==> config.mk <==
export PLATFORM = asap7
export DESIGN_NAME = det_stream_sched_flat
export DESIGN_NICKNAME = d
export VERILOG_FILES = /design/src/rtl/det_stream_sched_if.sv /design/src/rtl/det_stream_sched.sv /design/src/flat_wrapper.sv
export SDC_FILE = /design/constraint.sdc
export NUM_CORES = 1
export LEC_CHECK = 0
export ABC_CLOCK_PERIOD_IN_PS = 380
export CORE_MARGIN = 0.75
export CORE_UTILIZATION = 30
export CORNER = WC
export CTS_BUF_LIST = BUFx16f_ASAP7_75t_R
export DETAILED_ROUTE_END_ITERATION = 16
export DONT_BUFFER_PORTS = 1
export GPL_TIMING_DRIVEN = 0
export SETUP_SLACK_MARGIN = 20.0
export SLEW_MARGIN = 20
export SYNTH_ARGS = -nofsm -noshare
export SYNTH_HDL_FRONTEND = slang
export SYNTH_SLANG_ARGS = --single-unit
==> constraint.sdc <==
# times in ps, capacitances in fF
create_clock -name clk -period 380 [get_ports clk]
set_input_delay 57 -clock clk [delete_from_list [all_inputs] [get_ports clk]]
set_output_delay 57 -clock clk [all_outputs]
set_load 3 [all_outputs]
==> src/rtl/det_stream_sched_if.sv <==
// Requester-side bus of det_stream_sched.
//   req      : per-requester request level
//   data     : requester i word at bits [i*WIDTH +: WIDTH]
//   gnt      : one-hot, one-cycle grant pulse
//   busy     : scheduler is not idle
//   done     : one-cycle report pulse
//   done_id  : requester index of the reported job
//   done_cnt : match count of the reported job
// master = requesting blocks, slave = scheduler.
interface det_stream_sched_if #(
  parameter int unsigned N     = 2,
  parameter int unsigned WIDTH = 8,
  parameter int unsigned CNT_W = 4,
  parameter int unsigned ID_W  = 1
);
  logic [N-1:0]       req;
  logic [N*WIDTH-1:0] data;
  logic [N-1:0]       gnt;
  logic               busy;
  logic               done;
  logic [ID_W-1:0]    done_id;
  logic [CNT_W-1:0]   done_cnt;

  modport master (
    output req, data,
    input  gnt, busy, done, done_id, done_cnt
  );

  modport slave (
    input  req, data,
    output gnt, busy, done, done_id, done_cnt
  );
endinterface

==> src/rtl/det_stream_sched.sv <==
// Round-robin scheduler sharing one serial 1101 Moore detector between N
// requesters. A granted word is shifted MSB-first onto det_in, followed by
// FLUSH_LEN zeros that return the detector to idle; detector match cycles are
// counted (saturating) and reported with the requester index.
//
// Ports:
//   clk     : rising-edge clock
//   rstn    : asynchronous active-low reset (shared with the detector)
//   bus     : requester bus (req/data in; gnt/busy/done/done_id/done_cnt out)
//   det_in  : registered serial bit to the detector
//   det_out : detector Moore match output
//   jobs_total, matches_total : 16-bit wrapping statistics, present only
//                               when DET_STREAM_SCHED_STATS_EN is defined
//
// Optional feature macro: DET_STREAM_SCHED_STATS_EN
module det_stream_sched #(
  parameter int unsigned N         = 2,
  parameter int unsigned WIDTH     = 8,
  parameter int unsigned FLUSH_LEN = 4,
  parameter int unsigned CNT_W     = 4,
  parameter int unsigned ID_W      = 1
) (
  input  logic                    clk,
  input  logic                    rstn,
  det_stream_sched_if.slave       bus,
  output logic                    det_in,
  input  logic                    det_out
`ifdef DET_STREAM_SCHED_STATS_EN
  ,
  output logic [15:0]             jobs_total,
  output logic [15:0]             matches_total
`endif
);

  localparam int unsigned BIT_CW   = $clog2(WIDTH);
  localparam int unsigned FLUSH_CW = $clog2(FLUSH_LEN);

  typedef enum logic [1:0] {
    IDLE   = 2'd0,
    SHIFT  = 2'd1,
    FLUSH  = 2'd2,
    REPORT = 2'd3
  } state_e;

  state_e               state_q, state_d;
  logic [ID_W-1:0]      rr_q, rr_d;
  logic [WIDTH-1:0]     shift_q, shift_d;
  logic [BIT_CW-1:0]    bit_cnt_q, bit_cnt_d;
  logic [FLUSH_CW-1:0]  flush_cnt_q, flush_cnt_d;
  logic [CNT_W-1:0]     cnt_q, cnt_d;
  logic [ID_W-1:0]      id_q, id_d;
  logic [N-1:0]         gnt_q, gnt_d;
  logic                 busy_q, busy_d;
  logic                 det_in_q, det_in_d;
  logic                 done_q, done_d;
  logic [ID_W-1:0]      done_id_q, done_id_d;
  logic [CNT_W-1:0]     done_cnt_q, done_cnt_d;
`ifdef DET_STREAM_SCHED_STATS_EN
  logic [15:0]          jobs_q, jobs_d;
  logic [15:0]          matches_q, matches_d;
`endif

  logic                 found_hi, found_lo;
  logic [ID_W-1:0]      idx_hi, idx_lo;
  logic                 grant_found;
  logic [ID_W-1:0]      grant_idx;
  logic [WIDTH-1:0]     grant_word;
  logic [CNT_W-1:0]     cnt_inc;

  // Round-robin pick: lowest requester at or above rr_q, else lowest overall.
  always_comb begin
    found_hi = 1'b0;
    found_lo = 1'b0;
    idx_hi   = '0;
    idx_lo   = '0;
    for (int i = int'(N) - 1; i >= 0; i--) begin
      if (bus.req[i]) begin
        found_lo = 1'b1;
        idx_lo   = ID_W'(i);
        if (ID_W'(i) >= rr_q) begin
          found_hi = 1'b1;
          idx_hi   = ID_W'(i);
        end
      end
    end
    grant_found = found_lo;
    grant_idx   = found_hi ? idx_hi : idx_lo;
    grant_word  = '0;
    for (int unsigned i = 0; i < N; i++) begin
      if (grant_idx == ID_W'(i)) begin
        grant_word = bus.data[i*WIDTH +: WIDTH];
      end
    end
  end

  // Saturating match count including the detector output seen at this edge.
  always_comb begin
    cnt_inc = cnt_q;
    if (det_out && !(&cnt_q)) begin
      cnt_inc = cnt_q + CNT_W'(1);
    end
  end

  // Next-state and registered-output logic.
  always_comb begin
    state_d     = state_q;
    rr_d        = rr_q;
    shift_d     = shift_q;
    bit_cnt_d   = bit_cnt_q;
    flush_cnt_d = flush_cnt_q;
    cnt_d       = cnt_q;
    id_d        = id_q;
    gnt_d       = '0;
    det_in_d    = 1'b0;
    done_d      = 1'b0;
    done_id_d   = done_id_q;
    done_cnt_d  = done_cnt_q;
`ifdef DET_STREAM_SCHED_STATS_EN
    jobs_d      = jobs_q;
    matches_d   = matches_q;
`endif

    unique case (state_q)
      IDLE: begin
        if (grant_found) begin
          state_d   = SHIFT;
          gnt_d     = N'(1) << grant_idx;
          // MSB goes out now; the register keeps the remaining bits.
          det_in_d  = grant_word[WIDTH-1];
          shift_d   = grant_word << 1;
          bit_cnt_d = '0;
          cnt_d     = '0;
          id_d      = grant_idx;
          rr_d      = (grant_idx == ID_W'(N - 1)) ? '0 : grant_idx + ID_W'(1);
        end
      end

      SHIFT: begin
        cnt_d = cnt_inc;
        if (bit_cnt_q == BIT_CW'(WIDTH - 1)) begin
          state_d     = FLUSH;
          flush_cnt_d = '0;
        end else begin
          det_in_d  = shift_q[WIDTH-1];
          shift_d   = shift_q << 1;
          bit_cnt_d = bit_cnt_q + BIT_CW'(1);
        end
      end

      FLUSH: begin
        cnt_d = cnt_inc;
        if (flush_cnt_q == FLUSH_CW'(FLUSH_LEN - 1)) begin
          state_d    = REPORT;
          done_d     = 1'b1;
          done_id_d  = id_q;
          done_cnt_d = cnt_inc;
`ifdef DET_STREAM_SCHED_STATS_EN
          jobs_d     = jobs_q + 16'd1;
          matches_d  = matches_q + 16'(cnt_inc);
`endif
        end else begin
          flush_cnt_d = flush_cnt_q + FLUSH_CW'(1);
        end
      end

      REPORT: begin
        state_d = IDLE;
      end

      default: begin
        state_d = IDLE;
      end
    endcase

    busy_d = (state_d != IDLE);
  end

  // State and output registers.
  always_ff @(posedge clk or negedge rstn) begin
    if (!rstn) begin
      state_q     <= IDLE;
      rr_q        <= '0;
      shift_q     <= '0;
      bit_cnt_q   <= '0;
      flush_cnt_q <= '0;
      cnt_q       <= '0;
      id_q        <= '0;
      gnt_q       <= '0;
      busy_q      <= 1'b0;
      det_in_q    <= 1'b0;
      done_q      <= 1'b0;
      done_id_q   <= '0;
      done_cnt_q  <= '0;
`ifdef DET_STREAM_SCHED_STATS_EN
      jobs_q      <= '0;
      matches_q   <= '0;
`endif
    end else begin
      state_q     <= state_d;
      rr_q        <= rr_d;
      shift_q     <= shift_d;
      bit_cnt_q   <= bit_cnt_d;
      flush_cnt_q <= flush_cnt_d;
      cnt_q       <= cnt_d;
      id_q        <= id_d;
      gnt_q       <= gnt_d;
      busy_q      <= busy_d;
      det_in_q    <= det_in_d;
      done_q      <= done_d;
      done_id_q   <= done_id_d;
      done_cnt_q  <= done_cnt_d;
`ifdef DET_STREAM_SCHED_STATS_EN
      jobs_q      <= jobs_d;
      matches_q   <= matches_d;
`endif
    end
  end

  assign bus.gnt      = gnt_q;
  assign bus.busy     = busy_q;
  assign bus.done     = done_q;
  assign bus.done_id  = done_id_q;
  assign bus.done_cnt = done_cnt_q;
  assign det_in       = det_in_q;
`ifdef DET_STREAM_SCHED_STATS_EN
  assign jobs_total    = jobs_q;
  assign matches_total = matches_q;
`endif

endmodule

==> src/flat_wrapper.sv <==
// flat-port wrapper written by rule: the top's interface ports become plain ports
module det_stream_sched_flat 
#(
  parameter int unsigned N         = 2,
  parameter int unsigned WIDTH     = 8,
  parameter int unsigned FLUSH_LEN = 4,
  parameter int unsigned CNT_W     = 4,
  parameter int unsigned ID_W      = 1
)
  (clk, rstn, det_in, det_out, bus_req, bus_data, bus_gnt, bus_busy, bus_done, bus_done_id, bus_done_cnt);
  det_stream_sched_if #(.N(N), .WIDTH(WIDTH), .CNT_W(CNT_W), .ID_W(ID_W)) bus_i ();
  input  logic clk;
  input  logic rstn;
  output logic det_in;
  input  logic det_out;
  input wire logic [$bits(bus_i.req)-1:0] bus_req;
  input wire logic [$bits(bus_i.data)-1:0] bus_data;
  output wire logic [$bits(bus_i.gnt)-1:0] bus_gnt;
  output wire logic [$bits(bus_i.busy)-1:0] bus_busy;
  output wire logic [$bits(bus_i.done)-1:0] bus_done;
  output wire logic [$bits(bus_i.done_id)-1:0] bus_done_id;
  output wire logic [$bits(bus_i.done_cnt)-1:0] bus_done_cnt;
  assign bus_i.req = bus_req;
  assign bus_i.data = bus_data;
  assign bus_gnt = bus_i.gnt;
  assign bus_busy = bus_i.busy;
  assign bus_done = bus_i.done;
  assign bus_done_id = bus_i.done_id;
  assign bus_done_cnt = bus_i.done_cnt;
  det_stream_sched #(.N(N), .WIDTH(WIDTH), .FLUSH_LEN(FLUSH_LEN), .CNT_W(CNT_W), .ID_W(ID_W)) u_core (.clk(clk), .rstn(rstn), .bus(bus_i), .det_in(det_in), .det_out(det_out));
endmodule
# [Word level (Yosys, flattened, before mapping)]
# Index checks and enable logic that the tools add are counted.
[totals] regBits=31 inputBits=21 out_inout_bits=10 elab_cells=75
[op_classes] n_addsub=4 order_cmp=1 eq_ne=9 n_shift=1 muxes=33 reduce_logical=14
[op_table] operator="2-to-1 mux 8 bit" count=3
[op_table] operator="case mux 8 bit (2 select lines)" count=1
[op_table] operator="2-to-1 mux 2 bit" count=7
[op_table] operator="2-to-1 mux 1 bit" count=13
[op_table] operator="2-to-1 mux 4 bit" count=2
[op_table] operator="case mux 2 bit (4 select lines)" count=1
[op_table] operator="case mux 4 bit (2 select lines)" count=1
[op_table] operator="nonzero test 2 bit" count=4
[op_table] operator="equality test 2 bit (second input constant)" count=3
[op_table] operator="2-to-1 mux 3 bit" count=2
[op_table] operator="case mux 3 bit (2 select lines)" count=1
[op_table] operator="AND reduction 2 bit" count=3
[op_table] operator="AND reduction 3 bit" count=2
[op_table] operator="adder 4 x 1 -> 4 bit (second input constant)" count=1
[op_table] operator="!= test 2 x 1 -> 1 bit (second input constant)" count=2
[op_table] operator="!= test 2 bit (second input constant)" count=2
[op_table] operator="case mux 2 bit (2 select lines)" count=1
[op_table] operator="AND reduction 4 bit" count=1
[op_table] operator="adder 3 x 1 -> 3 bit (second input constant)" count=1
[op_table] operator="equality test 3 bit (second input constant)" count=1
[op_table] operator="adder 2 x 1 -> 2 bit (second input constant)" count=1
[op_table] operator="equality test 2 x 1 -> 1 bit (second input constant)" count=1
[op_table] operator="logical NOT 2 bit" count=1
[op_table] operator="case mux 1 bit (2 select lines)" count=1
[op_table] operator="6 further kinds" count=6

# [Longest topological paths before layout]
[depth] depth_word=7 mapped_depth=7 depth_no_buf=5

# [Least setup slack after synthesis]
# Ideal clock, no wire load.
[synth_path] path_type="register to register" start="reg u_core.state_q[0]" end="reg u_core.shift_q[2]" setup_ps=10.9 arrival_time_ps=362.5 required_time_ps=369.1 setup_slack_ps=6.5 path_stages_with_launch=8 n_path_buf=3 synth_period_minus_slack_ps=373.5 cell_sequence="DFFASRHQNx1 BUFx6f OA211x2 BUFx6f AO31x2 OA21x2 AO32x1 BUFx3"
[synth_between] elab_chain_len=3 elab_cells_between_ends=7 classes_between="3 x eq/ne; 1 x mux; 3 x reduce/logical"
[synth_rtl] element="from (decl)" line_no="det_stream_sched.sv:45" rtl="state_e state_q, state_d;"
[synth_rtl] element="from (signal assigned)" line_no="det_stream_sched.sv:199" rtl="state_q <= state_d;"
[synth_rtl] element="equality test 2 x 1 -> 1 bit / logical NOT 2 bit (equally long branches)" line_no="det_stream_sched.sv:123" rtl="unique case (state_q)"
[synth_rtl] element="!= test 2 bit (no line) (tied with other cells)"
[synth_rtl] element="AND reduction 3 bit (no line)"
[synth_rtl] element="to (signal assigned)" line_no="det_stream_sched.sv:201" rtl="shift_q <= shift_d;"
[synth_rtl] element="to (decl)" line_no="det_stream_sched.sv:47" rtl="logic [WIDTH-1:0] shift_q, shift_d;"
# Parallel ways exist; a longest one is shown, timed or not.
# A chain may end at the register's enable or synchronous reset.

# [Final worst setup path]
[layout_path] start="reg u_core.state_q[0]" end="reg u_core.bit_cnt_q[0]"
[layout_between] elab_chain_len=3 elab_cells_between_ends=7 classes_between="3 x eq/ne; 1 x mux; 3 x reduce/logical"
[layout_rtl] element="equality test 2 x 1 -> 1 bit / logical NOT 2 bit (equally long branches)" line_no="det_stream_sched.sv:123"
[layout_rtl] element="!= test 2 bit (no line) (tied with other cells)"
[layout_rtl] element="AND reduction 3 bit (no line)"
[layout_rtl] element="to (signal assigned)" line_no="det_stream_sched.sv:202" rtl="bit_cnt_q <= bit_cnt_d;"
[layout_rtl] element="to (decl)" line_no="det_stream_sched.sv:48" rtl="logic [BIT_CW-1:0] bit_cnt_q, bit_cnt_d;"
# Parallel ways exist; a longest one is shown, timed or not.

==> metrics <==
outcome finished clean; worst vdd ir 3.16 mV; crit path time final 367 ps; Mapped Cells 157; Initial Utilization 0.305; DRC Markers 0; hold endpoint u_core.det_in$_DFF_PN0_; GP Congestion 0.526; final worst clock skew 3.29 ps; Die Span Y 10.2 µm; final WL 437 µm; final net count 217; Final Hold Fails 0; Async S/R FF share, synth 1.00; Clock Latency Late Sink 55 ps; clk slew on worst S/H paths 14 ps; CTS tree done; Most Frequent Cell on Critical Path BUFx6f; R2R Setup Slk 13 ps; HP Start bus_data[15]; Root Buffer BUFx16f; clk buf depth 2; register area share after synthesis 0.497; die area 105 µm²; Rows 32; # port buffers 0; unique cell type count in the Yosys netlist 27; Max Fclk 2.73 GHz; Max Cap Viol 0; Ports 31; routed vias/inst 5.94; total power 414 µW; total gr overflow 0; post-route clock period utilization 0.965; first-pass GRT wire length 712 µm; Crit Path Category flop to flop; CP Data Arrival Time 387 ps; worst slew pin tran 200 ps; CTS Buf Count 5; Layout area overhead 23.2%; Crit Reg-Reg Startpoint u_core.state_q[0]$_DFF_PN0_; Post-DRT Antenna Nets 0; Non-Filler Instances 261; Leak 0.267 µW; Critical-path top delay cell DFFASRHQNx1; worst hold path depth 1; Mapped Area 22.9 µm²; cell chain of the critical path BUFx6f, OA211x2, BUFx6f, AO31x2, BUFx6f, NOR2x1, AO21x1; Synth area leader DFFASRHQNx1; largest net degree at the start of global routing 31; Critical Path Max Stage Delay 90 ps; Hold WS 10.5 ps; pwr dens 14,700 nW/µm²; Detailed Place HPWL 310 µm; R2R depth 7; share of Yosys cell area claimed by the top area cell type 0.497; type of origin of the critical path flop; Worst Setup SP u_core.state_q[0]$_DFF_PN0_; critical-path maximum fanout 7; share of cells above drive strength 1 0.264; CTS Sinks 30; Iter 0 DRT Violations 31; 1st-pass router iterations 2; Setup Viol. Count Final 0; CP endpoint kind flop; Post-synth top cells DFFASRHQNx1, INVx1, AO21x1, AO32x1; core area 75.1 µm²; count leader, synth DFFASRHQNx1; ant diodes 0; DP Cell Count 250; Place WS -9.67 ps; WL/cell 1.67 µm; Worst R2R End u_core.bit_cnt_q[0]$_DFFE_PN0P_; synthesized area per cell 0.146 µm²; Crit path required time 401 ps; Total GRT Usage 0.0557; CTS HTree Levels 2; worst setup margin 13.3 ps; total of warnings raised by yosys 1; Hold/Removal Path Class primary input to flop; final slew viol count 0; Yosys reg bits 30; Die Wd 10.2 µm; vias in the first global route 1,510; top post-synthesis cells by area DFFASRHQNx1, AO32x1, AO21x1, INVx1, OA21x2; top_reg_cell synth DFFASRHQNx1; RSZ-0062 raised after global routing yes; max_slew headroom 0.374; Via Count 1,550
[routing by layer]
layer	GRT usage	up-vias	wire length, µm
M1	-	581	-
M2	0.121	863	169
M3	0.109	89	201
M4	0.0265	17	50
M5	0.0163	0	15
M6	0	0	0
M7	0	-	0
[timing repair]
item	CTS	global route
setup endpoints to repair	12	9
endpoints found under the hold margin	30	0
pin swaps	6	3
hold buffers	1	0
setup buffers	7	2
gates resized for setup	6	0
[worst max-delay path: cells and delay by family, from the launching register on]
family                 cells  cell delay (ps)
AO/OA/AOI/OAI              3              126
buffers and inverters      3              101
flip-flops                 1               90
AND/OR/NAND/NOR            1               14
[through the flow]
stage                     utilization  TNS (ps)  cell area [µm²]
after floorplan                     -         0             24.1
after global placement          0.346     -41.7             26.0
after detailed placement        0.346     -52.8             26.0
after CTS                       0.375         0             28.2
after global routing            0.375         0             28.2
final                           0.375         0             28.2
[power breakdown]
| group | total, µW | leakage, µW | internal [µW] | switching, µW |
|---|---|---|---|---|
| logic | 177 | 0.159 | 92.7 | 84.2 |
| clock network | 107 | 0.0382 | 72.8 | 33.9 |
| registers | 131 | 0.0695 | 108 | 22.3 |
| total | 414 | 0.267 | 274 | 140 |
[cell families (layout without fill, tap and decap cells)]
group,count (synthesis),count (layout),synth area share
buffers and inverters,39,50,0.104
xor gates and xnor gates,3,3,0.0210
and+or+nand+nor,34,34,0.132
AOI/OAI and AO/OA,50,50,0.244
other,1,30,0.00191
DFF,30,30,0.497
[area by class of cell]
type,count,area (µm²)
tie cells,30,1.31
well taps,64,1.87
multi-input cells,87,9.20
repair buffers,10,0.831
inverters,26,1.18
flip-flops and latches,30,11.4
fillers,392,46.9
clock inverters,3,0.204
plain buffers,6,0.612
clock buffers,5,1.60
[state kept, by name (all words and copies together) (netlist names)]
name	cells
u_core.bus.done_id	1
u_core.bus.gnt	2
u_core.det_in	1
u_core.bus.done	1
u_core.state_q	2
u_core.cnt_q	4
u_core.bus.done_cnt	4
u_core.bit_cnt_q	3
u_core.flush_cnt_q	2
u_core.rr_q	1
u_core.id_q	1
u_core.bus.busy	1
u_core.shift_q	7
[how the worst max path moves through the flow]
| stage | end | slack, ps | cells after the start |
|---|---|---|---|
| 6_report | u_core.bit_cnt_q[0]$_DFFE_PN0P_ | 13 | 7 |
| 5_1_grt | u_core.bit_cnt_q[0]$_DFFE_PN0P_ | 5 | 7 |
| 4_1_cts | u_core.shift_q[3]$_DFFE_PN0P_ | 14 | 7 |
| 3_5_place_dp | u_core.shift_q[3]$_DFFE_PN0P_ | -10 | 7 |
| 3_3_place_gp | u_core.shift_q[3]$_DFFE_PN0P_ | -8 | 7 |
| 2_1_floorplan | u_core.shift_q[2]$_DFFE_PN0P_ | 10 | 7 |
[layout by cell type (no fill, tap or decap), types with 6 or more instances in the layout]
cell         instances
AO21x1              14
INVx1               24
DFFASRHQNx1         30
BUFx2                9
AO32x1              13
AND2x2               6
OA21x2               8
TIEHIx1             30
Note: power is estimated with default switching activity, not from simulation.
